--- src/rtl/uart_tx_arbiter.sv ---
// rtl/uart_tx_arbiter.sv - message-granular round-robin arbiter feeding one UART transmitter
// The grant is held from a message's first byte to its last, pacing each byte through tx_start/tx_busy.
module uart_tx_arbiter #(
  parameter int NUM_REQ = 4,
  parameter int DATA_W  = 8,
  parameter int IDLE_TO = 255
) (
  input  logic                        clk,
  input  logic                        rst,
  input  logic [NUM_REQ-1:0]          req_valid,
  input  logic [NUM_REQ*DATA_W-1:0]   req_data,
  input  logic [NUM_REQ-1:0]          req_last,
  output logic [NUM_REQ-1:0]          req_ready,
  output logic [DATA_W-1:0]           tx_data,
  output logic                        tx_start,
  input  logic                        tx_busy,
  output logic                        grant_active,
  output logic [2:0]                  grant_id,
  output logic                        msg_abort
);

  typedef enum logic [2:0] {IDLE, SEND, START, WAIT_HI, WAIT_LO} state_t;

  localparam int CNT_W = (IDLE_TO < 2) ? 1 : $clog2(IDLE_TO + 1);
  localparam logic [CNT_W-1:0] CNT_LAST = CNT_W'((IDLE_TO == 0) ? 0 : IDLE_TO - 1);

  state_t              state_q;
  logic [2:0]          ptr_q;
  logic [2:0]          grant_id_q;
  logic [DATA_W-1:0]   tx_data_q;
  logic                tx_start_q;
  logic                grant_active_q;
  logic                msg_abort_q;
  logic                last_q;
  logic [CNT_W-1:0]    idle_cnt_q;

  logic [NUM_REQ-1:0]  gnt_oh;
  logic                g_valid;
  logic                g_last;
  logic [DATA_W-1:0]   g_data;
  logic                pick_found;
  logic [2:0]          grant_id_d;
  logic [2:0]          ptr_d;
  logic                send_ok;
  logic                hs;

  // Route the granted requester's byte lane.
  always_comb begin
    gnt_oh  = '0;
    g_valid = 1'b0;
    g_last  = 1'b0;
    g_data  = '0;
    for (int i = 0; i < NUM_REQ; i++) begin
      if (grant_id_q == 3'(i)) begin
        gnt_oh[i] = 1'b1;
        g_valid   = req_valid[i];
        g_last    = req_last[i];
        g_data    = req_data[i*DATA_W +: DATA_W];
      end
    end
  end

  // First valid requester at or above ptr_q, wrapping modulo NUM_REQ.
  always_comb begin
    pick_found = 1'b0;
    grant_id_d = '0;
    for (int k = 0; k < NUM_REQ; k++) begin
      for (int j = 0; j < NUM_REQ; j++) begin
        if (!pick_found && req_valid[j] &&
            ((int'(ptr_q) + k == j) || (int'(ptr_q) + k == j + NUM_REQ))) begin
          pick_found = 1'b1;
          grant_id_d = 3'(j);
        end
      end
    end
  end

  assign ptr_d   = (grant_id_q == 3'(NUM_REQ - 1)) ? 3'd0 : grant_id_q + 3'd1;
  assign send_ok = (state_q == SEND) && !tx_busy;
  assign hs      = send_ok && g_valid;

  assign req_ready    = gnt_oh & {NUM_REQ{send_ok}};
  assign tx_data      = tx_data_q;
  assign tx_start     = tx_start_q;
  assign grant_active = grant_active_q;
  assign grant_id     = grant_id_q;
  assign msg_abort    = msg_abort_q;

  always_ff @(posedge clk or posedge rst) begin
    if (rst) begin
      state_q        <= IDLE;
      ptr_q          <= '0;
      grant_id_q     <= '0;
      tx_data_q      <= '0;
      tx_start_q     <= 1'b0;
      grant_active_q <= 1'b0;
      msg_abort_q    <= 1'b0;
      last_q         <= 1'b0;
      idle_cnt_q     <= '0;
    end else begin
      tx_start_q  <= 1'b0;
      msg_abort_q <= 1'b0;
      case (state_q)
        IDLE: begin
          if (pick_found) begin
            grant_id_q     <= grant_id_d;
            grant_active_q <= 1'b1;
            idle_cnt_q     <= '0;
            state_q        <= SEND;
          end
        end
        SEND: begin
          // A handshake takes precedence over a coincident timeout expiry.
          if (hs) begin
            tx_data_q  <= g_data;
            last_q     <= g_last;
            idle_cnt_q <= '0;
            tx_start_q <= 1'b1;
            state_q    <= START;
          end else if (!g_valid) begin
            if ((IDLE_TO != 0) && (idle_cnt_q == CNT_LAST)) begin
              msg_abort_q    <= 1'b1;
              grant_active_q <= 1'b0;
              ptr_q          <= ptr_d;
              idle_cnt_q     <= '0;
              state_q        <= IDLE;
            end else begin
              idle_cnt_q <= idle_cnt_q + CNT_W'(1);
            end
          end
        end
        START: state_q <= WAIT_HI;
        WAIT_HI: begin
          if (tx_busy) state_q <= WAIT_LO;
        end
        WAIT_LO: begin
          if (!tx_busy) begin
            if (last_q) begin
              grant_active_q <= 1'b0;
              ptr_q          <= ptr_d;
              state_q        <= IDLE;
            end else begin
              state_q <= SEND;
            end
          end
        end
        default: state_q <= IDLE;
      endcase
    end
  end

endmodule

--- config.mk ---
export PLATFORM = asap7
export DESIGN_NAME = uart_tx_arbiter
export DESIGN_NICKNAME = d
export VERILOG_FILES = /design/src/rtl/uart_tx_arbiter.sv
export SDC_FILE = /design/constraint.sdc
export NUM_CORES = 1
export LEC_CHECK = 0
export ABC_CLOCK_PERIOD_IN_PS = 234
export BUFFER_PORTS_ARGS = -buffer_cell BUFx2_ASAP7_75t_R
export CORE_ASPECT_RATIO = 0.5
export CORE_MARGIN = 1.5
export CORE_UTILIZATION = 45
export CORNER = BC
export CTS_CLUSTER_SIZE = 14
export DETAILED_ROUTE_END_ITERATION = 10
export HOLD_SLACK_MARGIN = 12.0
export PLACE_DENSITY = 0.68
export SKIP_LAST_GASP = 1
export SYNTH_ARGS = -nofsm -noshare
export SYNTH_HDL_FRONTEND = slang
export SYNTH_SLANG_ARGS = --single-unit
--- constraint.sdc ---
# times in ps, capacitances in fF
create_clock -name clk -period 234 [get_ports clk]
set_clock_uncertainty 10 [all_clocks]
set_input_delay 58.5 -clock clk [delete_from_list [all_inputs] [get_ports clk]]
set_output_delay 58.5 -clock clk [all_outputs]
set_load 10 [all_outputs]
==> flow_summary.yaml, run 1 <==
timing:
  layout_setup_ws_ps: -13.2
  worst_pin_slew_ps: 66.2
  hold_viol: 0
  max_slew_margin: 0.793
  whs_ps: 25.0
  maxSlewViolCount: 0
  setup_violations: 4
  rsz0062_at_grt: "yes"
  fin_crit_sh: 1.06
  layout_min_cycle_time_ps: 247
  fmax_mhz: 4050
setup_path:
  cp.arrival_ps: 179
  reg2reg_depth: 5
  crit_path_start_kind: "flip-flop"
  cp_max_fo: 4
  crit_type: "flip-flop to output port"
  crit_required_ps: 166
  end_kind: "output port"
cts:
  ctsHtreeMaxLevel: 1
  tritoncts: "done"
  cts_hold_buf: 0
  root_buffer: "BUFx4"
  clockBufferDepth: 2
  cts.sinks: 27
  clock_latency_ps: 42
  cts_buffers: 3
  clk_pin_slew_ps: 22
finish:
  mostFrequentLayoutCell: "BUFx2"
  drive_gt1_frac: 0.392
  syn_to_final_growth_pct: 25.2
  final_net_count: 381
  layout_common_cells: "BUFx2, INVx1, DFFASRHQNx1, TIEHIx1, NAND2x1"
  utilization: 0.605
  n_antenna_cell: 0
power:
  leakage_nw: 19.5
  vdd_drop_max_mv: 8.37
  total_power_w: 0.00121
  power_density_nw_per_um2: 32100
global_route:
  grt_pass1_wl_mm: 1.09
  grt.m3_usage: 0.130
  first_global_vias: 2437
  grt_util_m2: 0.130
  overflow: 0
  grt_usage: 0.0649
  use_m4: 0.0307
  grt_max_degree: 28
  grt.busiest_layer: "M2"
logic_synthesis:
  syn_area_per_cell_um2: 0.122
  seq_area_frac_synth: 0.341
  synth_ff_type: "DFFASRHQNx1"
  async_flop_share: 1.00
  syn_inst: 246
  ys_types: 36
  syn_area_um2: 30.0
  ys_ff_latch: 27
  ys_warn_count: 1
place:
  portBuffers: 59
  dp_hpwl_um: 546
  place_congestion: 0.541
  dp_slack_ps: 9.12
floorplan:
  dieArea_um2: 128
  dieHeight_um: 8.78
  start_util: 0.483
  pin_count: 61
  row_count: 20
  coreArea_um2: 62.1
  fp.dieW_um: 14.6
run_status:
  violations: "negative setup slack"
  status: "finished, violations left"
drt:
  firstDrtPassIters: 4
  m2_length_um: 237
  initialDrtViolationCount: 96
  routed_wl_um: 665
  wl_m4_um: 66
  wl_per_cell_um: 1.76
  antenna_left: 0
  vias: 2460
  via_per_inst: 6.53
  wl_m3_um: 318
  drc: 0
min_path:
  hp-class: "input port to async pin"
run:
  maxCapViolations: 0
==> cell usage after synthesis (2+ instances only) <==
cell,number,area [um^2]
AND2x2,9,0.787
AND3x1,9,0.787
AND4x1,2,0.204
AND4x2,2,0.233
AO211x2,2,0.467
AO21x1,10,0.875
AO21x2,2,0.204
AO221x1,8,1.17
AOI211x1,2,0.350
AOI21x1,3,0.350
AOI22x1,2,0.292
BUFx2,11,0.802
DFFASRHQNx1,27,10.2
INVx1,48,2.10
NAND2x1,23,2.01
NOR2x1,15,1.31
OA211x2,21,2.45
OA21x2,7,0.714
OA31x2,2,0.437
OAI21x1,10,1.17
OR2x2,2,0.175
OR3x1,13,1.14
OR4x1,2,0.204
OR5x1,2,0.233
==> state kept, by name (all words and copies together) (netlist names) <==
signal and cells:
grant_active 1, grant_id 2, idle_cnt_q 8, last_q 1
msg_abort 1, ptr_q 2, state_q 3, tx_data 8
tx_start 1
==> per-stage QoR <==
step / setup TNS [ps] / instance area (um^2) / cells
5_1_grt: -68.9 / 37.6 / 377
3_5_place_dp: 0 / 36.5 / 369
3_3_place_gp: 0 / 36.5 / 369
4_1_cts: -52.6 / 37.4 / 375
6_report: -48.5 / 37.6 / 377
2_1_floorplan: 0 / 31.2 / 272
==> critical path: stages (launching register included) <==
cell and delay [ps]:
DFFASRHQNx1 48, NAND2x1 21, NOR2x1 13, AND2x2 20, AND3x1 16, BUFx6f 17
==> metal layers <==
| metal | vias to the layer above | part of all wire |
|---|---|---|
| M2 | 1289 | 0.36 |
| M4 | 46 | 0.099 |
| M1 | 986 | - |
| M5 | 0 | 0.065 |
| M6 | 0 | 0 |
| M7 | - | 0 |
| M3 | 139 | 0.48 |
==> path summary, 6_finish.rpt <==
| kind | from | end | slack (ps) |
|---|---|---|---|
| setup reg to reg | grant_id[0] | tx_data[3] | 10 |
| hold reg to reg | tx_data[6] | tx_data[6] | 28 |
| min in group clk | tx_data[6] | tx_data[6] | 28 |
| max in group asynchronous | rst | tx_data[2] | 171 |
| setup / recovery | state_q[1] | req_ready[2] | -13 |
| hold / removal | rst | idle_cnt_q[0] | 25 |
==> power breakdown <==
part	internal, W	switching (W)	leakage (nW)
Clock	0.0000339	0.0000558	0.294
Sequential	0.000241	0.0000694	3.01
Combinational	0.000336	0.000470	16.1
==> cells by family after synthesis <==
logic type             count (synthesis)  synth area share
AND/OR/NAND/NOR                       83             0.256
AO/OA/AOI/OAI                         69             0.282
flip-flops                            27             0.341
XOR/XNOR                               1           0.00534
buffers and inverters                 64             0.113
other                                  2           0.00291
==> area by class of cell <==
cell class / instances / area (um^2)
tap: 40 / 1.17
fill: 358 / 24.5
clock inverter: 1 / 0.0875
multi-input combinational: 153 / 16.3
timing repair buffer: 75 / 6.01
clock buffer: 3 / 0.306
tie: 28 / 1.22
inverter: 50 / 2.25
sequential: 27 / 10.2
==> what timing repair did <==
action / in CTS / in global routing
setup buffers: 2 / 2
pin swaps: 3 / 1
setup endpoints to repair: 5 / 5
gates cloned: 0 / 0
gates resized for setup: 13 / 1
Power figures use the tool's default switching activity.
==> run 2, diff against run 1 <==
ABC_CLOCK_PERIOD_IN_PS = 280   (was 234)
clock period = 280 ps   (was 234 ps; I/O delays follow)
==> run 2 against run 1 <==
The run now ends clean. Global-route usage decreased by 0.22 points. Register-to-register slack better by 36 ps. Die area did not move. Worst setup slack better by 25 ps. Critical path type unchanged. Highest routed layer unchanged.
==> flow_summary.yaml, run 2 (synthesized netlist as in run 1, its figures left out) <==
run_status:
  status: "finished, final reports clean"
timing:
  hold_viol: 0
  maxSlewViolCount: 0
  layout_setup_ws_ps: 11.8
  fmax_mhz: 3730
  layout_min_cycle_time_ps: 268
  setup_violations: 0
  worst_pin_slew_ps: 93.0
  max_slew_margin: 0.709
  fin_crit_sh: 0.958
  final.setup.tns_ps: 0
  rsz0062_at_grt: "no"
place:
  placed_cells: 361
  dp_slack_ps: 33.2
  place_congestion: 0.539
  dp_hpwl_um: 526
  portBuffers: 59
floorplan:
  row_count: 20
  dieArea_um2: 128
  start_util: 0.483
  coreArea_um2: 62.1
  fp.dieW_um: 14.6
  pin_count: 61
  dieHeight_um: 8.78
finish:
  n_antenna_cell: 0
  layout_common_cells: "BUFx2, INVx1, DFFASRHQNx1, TIEHIx1, NAND2x1"
  syn_to_final_growth_pct: 20.9
  utilization: 0.585
  mostFrequentLayoutCell: "BUFx2"
  fill_cells: 346
  drive_gt1_frac: 0.368
  instances_no_fill: 366
  final_net_count: 370
drt:
  antenna_left: 0
  wl_per_cell_um: 1.82
  firstDrtPassIters: 2
  routed_wl_um: 666
  via_per_inst: 6.76
  drc: 0
  vias: 2475
  initialDrtViolationCount: 64
setup_path:
  cp.arrival_ps: 188
  path_buf_inv: 1
  cp_slowest_stage_delay_ps: 60
  crit_type: "flip-flop to output port"
  cp_num_cells: 4
  reg2reg_depth: 5
  cpMaxStageDelayCell: "DFFASRHQNx1"
  end_kind: "output port"
  crit_path_start_kind: "flip-flop"
  cp_max_fo: 7
  crit_required_ps: 200
  cp_top_family: "flip-flops"
  worstPathCellList: "NOR2x1, AND2x2, AND3x1, BUFx2"
power:
  vdd_drop_max_mv: 7.25
  power_density_nw_per_um2: 26800
  leakage_nw: 17.9
cts:
  root_buffer: "BUFx4"
  cts_hold_buf: 0
  cts_resized: 0
  clk_pin_slew_ps: 23
  clockBufferDepth: 2
  ctsHtreeMaxLevel: 1
  cts_buffers: 3
  cts.sinks: 27
  tritoncts: "done"
  clock_latency_ps: 42
global_route:
  overflow: 0
  first_global_vias: 2292
  grt_usage: 0.0626
  grt_max_degree: 39
  grt_pass1_wl_mm: 1.06
min_path:
  hold_depth: 1
  hp-class: "flip-flop to flip-flop"
run:
  maxCapViolations: 0
-- run 2: cell type report --
| type | instances | area (um^2) | area share |
|---|---|---|---|
| tie cells | 28 | 1.22 | 0.0337 |
| multi-input cells | 153 | 16.3 | 0.449 |
| clock buffers | 3 | 0.306 | 0.00843 |
| repair buffers | 64 | 4.74 | 0.131 |
| flip-flops and latches | 27 | 10.2 | 0.282 |
| well taps | 40 | 1.17 | 0.0321 |
| inverters | 50 | 2.23 | 0.0614 |
| clock inverters | 1 | 0.0875 | 0.00241 |
-- run 2: per-stage QoR --
| stage | hold WS, ps | area [um^2] | power (W) |
|---|---|---|---|
| finish | 28.4 | 36.3 | 0.000974 |
| detailed placement | 28.0 | 35.8 | 0.000896 |
| global route | 29.6 | 36.3 | 0.00101 |
| floorplan | 26.9 | 31.2 | 0.000810 |
| global placement | 28.0 | 35.8 | 0.000892 |
| CTS | 28.6 | 36.3 | 0.000976 |
-- run 2: where the power goes --
| group | switching [W] | leakage, nW | internal [W] | total (W) |
|---|---|---|---|---|
| sequential | 0.0000565 | 3.01 | 0.000201 | 0.000258 |
| combinational | 0.000386 | 14.6 | 0.000253 | 0.000639 |
| clock | 0.0000486 | 0.294 | 0.0000284 | 0.0000769 |
| total | 0.000491 | 17.9 | 0.000483 | 0.000974 |
-- run 2: worst paths after layout --
path	slack [ps]	endpoint	from
setup / recovery	12	req_ready[2]	state_q[0]
hold / removal	28	tx_data[6]	tx_data[6]
setup reg to reg	46	ptr_q[1]	idle_cnt_q[3]
hold reg to reg	28	tx_data[6]	tx_data[6]
max in group asynchronous	205	tx_data[6]	rst
min in group asynchronous	39	idle_cnt_q[2]	rst
-- run 2: metal layers --
metal / GRT usage / vias to the layer above / wire [um]
M3: 0.118 / 168 / 304
M1: - / 964 / -
M2: 0.134 / 1300 / 249
M5: 0.0267 / 0 / 46
M6: 0 / 0 / 0
M4: 0.0295 / 43 / 66
M7: 0 / - / 0
-- run 2: what timing repair did --
action                                  4_1_cts  5_1_grt
endpoints found under the setup margin        3        0
hold endpoints to repair                      0        0
setup buffers                                 1        0
==> run 3, diff against run 2 <==
BUFFER_PORTS_ARGS = -buffer_cell BUFx4_ASAP7_75t_R   (was -buffer_cell BUFx2_ASAP7_75t_R)
GPL_TIMING_DRIVEN = 0   (was unset)
SKIP_LAST_GASP = unset   (was 1)
==> run 3 against run 2 <==
Non-clock buffer count rose by 10. Largest power group unchanged. Cell count rose by 2.7%. Sequential cell count did not move. Total power rose by 6.5%. Register-to-register slack improved by 8 ps. Highest routed layer unchanged. Worst hold slack improved by 0.27 ps.
==> flow_summary.yaml, run 3 (synthesized netlist as in run 1, its figures left out) <==
drt:
  drc: 0
  vias: 2503
  wl_m4_um: 66
  wl_m3_um: 321
  m2_length_um: 266
  firstDrtPassIters: 4
  initialDrtViolationCount: 62
  wl_per_cell_um: 1.88
  via_per_inst: 6.66
  routed_wl_um: 707
  antenna_left: 0
power:
  leakage_nw: 21.0
  vdd_drop_max_mv: 7.87
  power_density_nw_per_um2: 26600
min_path:
  holdPathEnd: "tx_data[0]"
  min_from: "tx_data[0]"
  hold_depth: 1
  hp-class: "flip-flop to flip-flop"
setup_path:
  cp.arrival_ps: 192
  reg2reg_depth: 6
  crit_path_start_kind: "flip-flop"
  cp_max_fo: 9
  reg2reg_to: "ptr_q[0]"
  crit_type: "flip-flop to output port"
  end_kind: "output port"
  crit_required_ps: 200
  r2r_start: "idle_cnt_q[3]"
  worst-r2r-setup-slack_ps: 54
timing:
  hold_viol: 0
  rsz0062_at_grt: "no"
  setup_violations: 0
  fmax_mhz: 3680
  maxSlewViolCount: 0
  worst_pin_slew_ps: 174
  max_slew_margin: 0.456
  final.setup.tns_ps: 0
  layout_min_cycle_time_ps: 272
  fin_crit_sh: 0.971
floorplan:
  dieHeight_um: 8.78
  coreArea_um2: 62.1
  row_count: 20
  dieArea_um2: 128
  start_util: 0.483
  fp.dieW_um: 14.6
  pin_count: 61
global_route:
  first_global_vias: 2375
  grt_pass1_wl_mm: 1.14
  grt_max_degree: 28
  overflow: 0
  grt_usage: 0.0685
cts:
  clk_pin_slew_ps: 24
  ctsHtreeMaxLevel: 1
  cts_buffers: 3
  clock_latency_ps: 43
  root_buffer: "BUFx4"
  tritoncts: "done"
  cts_hold_buf: 0
  cts.sinks: 27
  clockBufferDepth: 2
finish:
  fill_cells: 373
  multiInputGateArea_um2: 16.4
  syn_to_final_growth_pct: 29.9
  n_antenna_cell: 0
  final_cell_area_um2: 39.0
  layout_common_cells: "BUFx4, INVx1, DFFASRHQNx1, TIEHIx1, NAND2x1"
  seq_area_um2: 10.2
  final_net_count: 380
  drive_gt1_frac: 0.390
  mostFrequentLayoutCell: "BUFx4"
run:
  maxCapViolations: 0
place:
  portBuffers: 58
  dp_hpwl_um: 562
  place_congestion: 0.525
  place_area_um2: 38.2
run_status:
  status: "finished, final reports clean"
[run 3: cell types whose count changed in the layout (fill, tap and decap cells not counted), sizes merged]
| cell | delta |
|---|---|
| BUF | +10 |
[run 3: worst max path at each step]
stage,slack [ps],startpoint,end,cells past startpoint
finish,8,state_q[2],req_ready[2],6
detailed placement,31,tx_busy,req_ready[3],5
CTS,2,state_q[2],req_ready[0],6
global placement,32,tx_busy,req_ready[3],5
global route,2,state_q[2],req_ready[2],6
floorplan,37,tx_busy,req_ready[3],4
[run 3: layout make-up]
cell class,instances,area share
Multi-Input combinational cell,153,0.420
Sequential cell,27,0.262
Timing Repair Buffer,60,0.158
Inverter,50,0.0572
Buffer,14,0.0314
Tie cell,28,0.0314
Tap cell,40,0.0299
Clock buffer,3,0.00785
Clock inverter,1,0.00224
[run 3: layer usage]
layer / track usage / share of wire / vias up
M1: - / - / 984
M2: 0.148 / 0.38 / 1326
M3: 0.126 / 0.45 / 148
M4: 0.0316 / 0.093 / 45
M5: 0.0320 / 0.075 / 0
M6: 0 / 0 / 0
M7: 0 / 0 / -
[run 3: where the power goes]
group | leakage, nW | internal (W) | total (W) | switching, W
clock | 0.294 | 0.0000284 | 0.0000767 | 0.0000483
sequential | 3.01 | 0.000201 | 0.000252 | 0.0000501
combinational | 17.7 | 0.000304 | 0.000709 | 0.000405
[run 3: critical path, stage by stage (launching register included)]
cell and delay, ps:
DFFASRHQNx1 46, BUFx6f 17, NAND2x2 9, NOR2x1 12, AND2x2 21, AND3x1 21, BUFx4f 20
[run 3: what timing repair did]
action	4_1_cts	5_1_grt
setup buffers	1	1
setup endpoints to repair	4	4
hold endpoints to repair	0	0
pin swaps	0	0
gates cloned	0	0
gates resized for setup	2	5
[run 3: stage by stage]
stage | worst slack [ps] | cells | total power, W | util | hold WS (ps)
global placement | 31.6 | 370 | 0.000945 | 0.616 | 28.0
global route | 1.81 | 376 | 0.00107 | 0.628 | 30.0
floorplan | 36.6 | 272 | 0.000810 | - | 26.9
detailed placement | 31.5 | 370 | 0.000950 | 0.616 | 28.1
CTS | 1.76 | 375 | 0.00103 | 0.624 | 28.8
finish | 8.05 | 376 | 0.00104 | 0.628 | 28.6
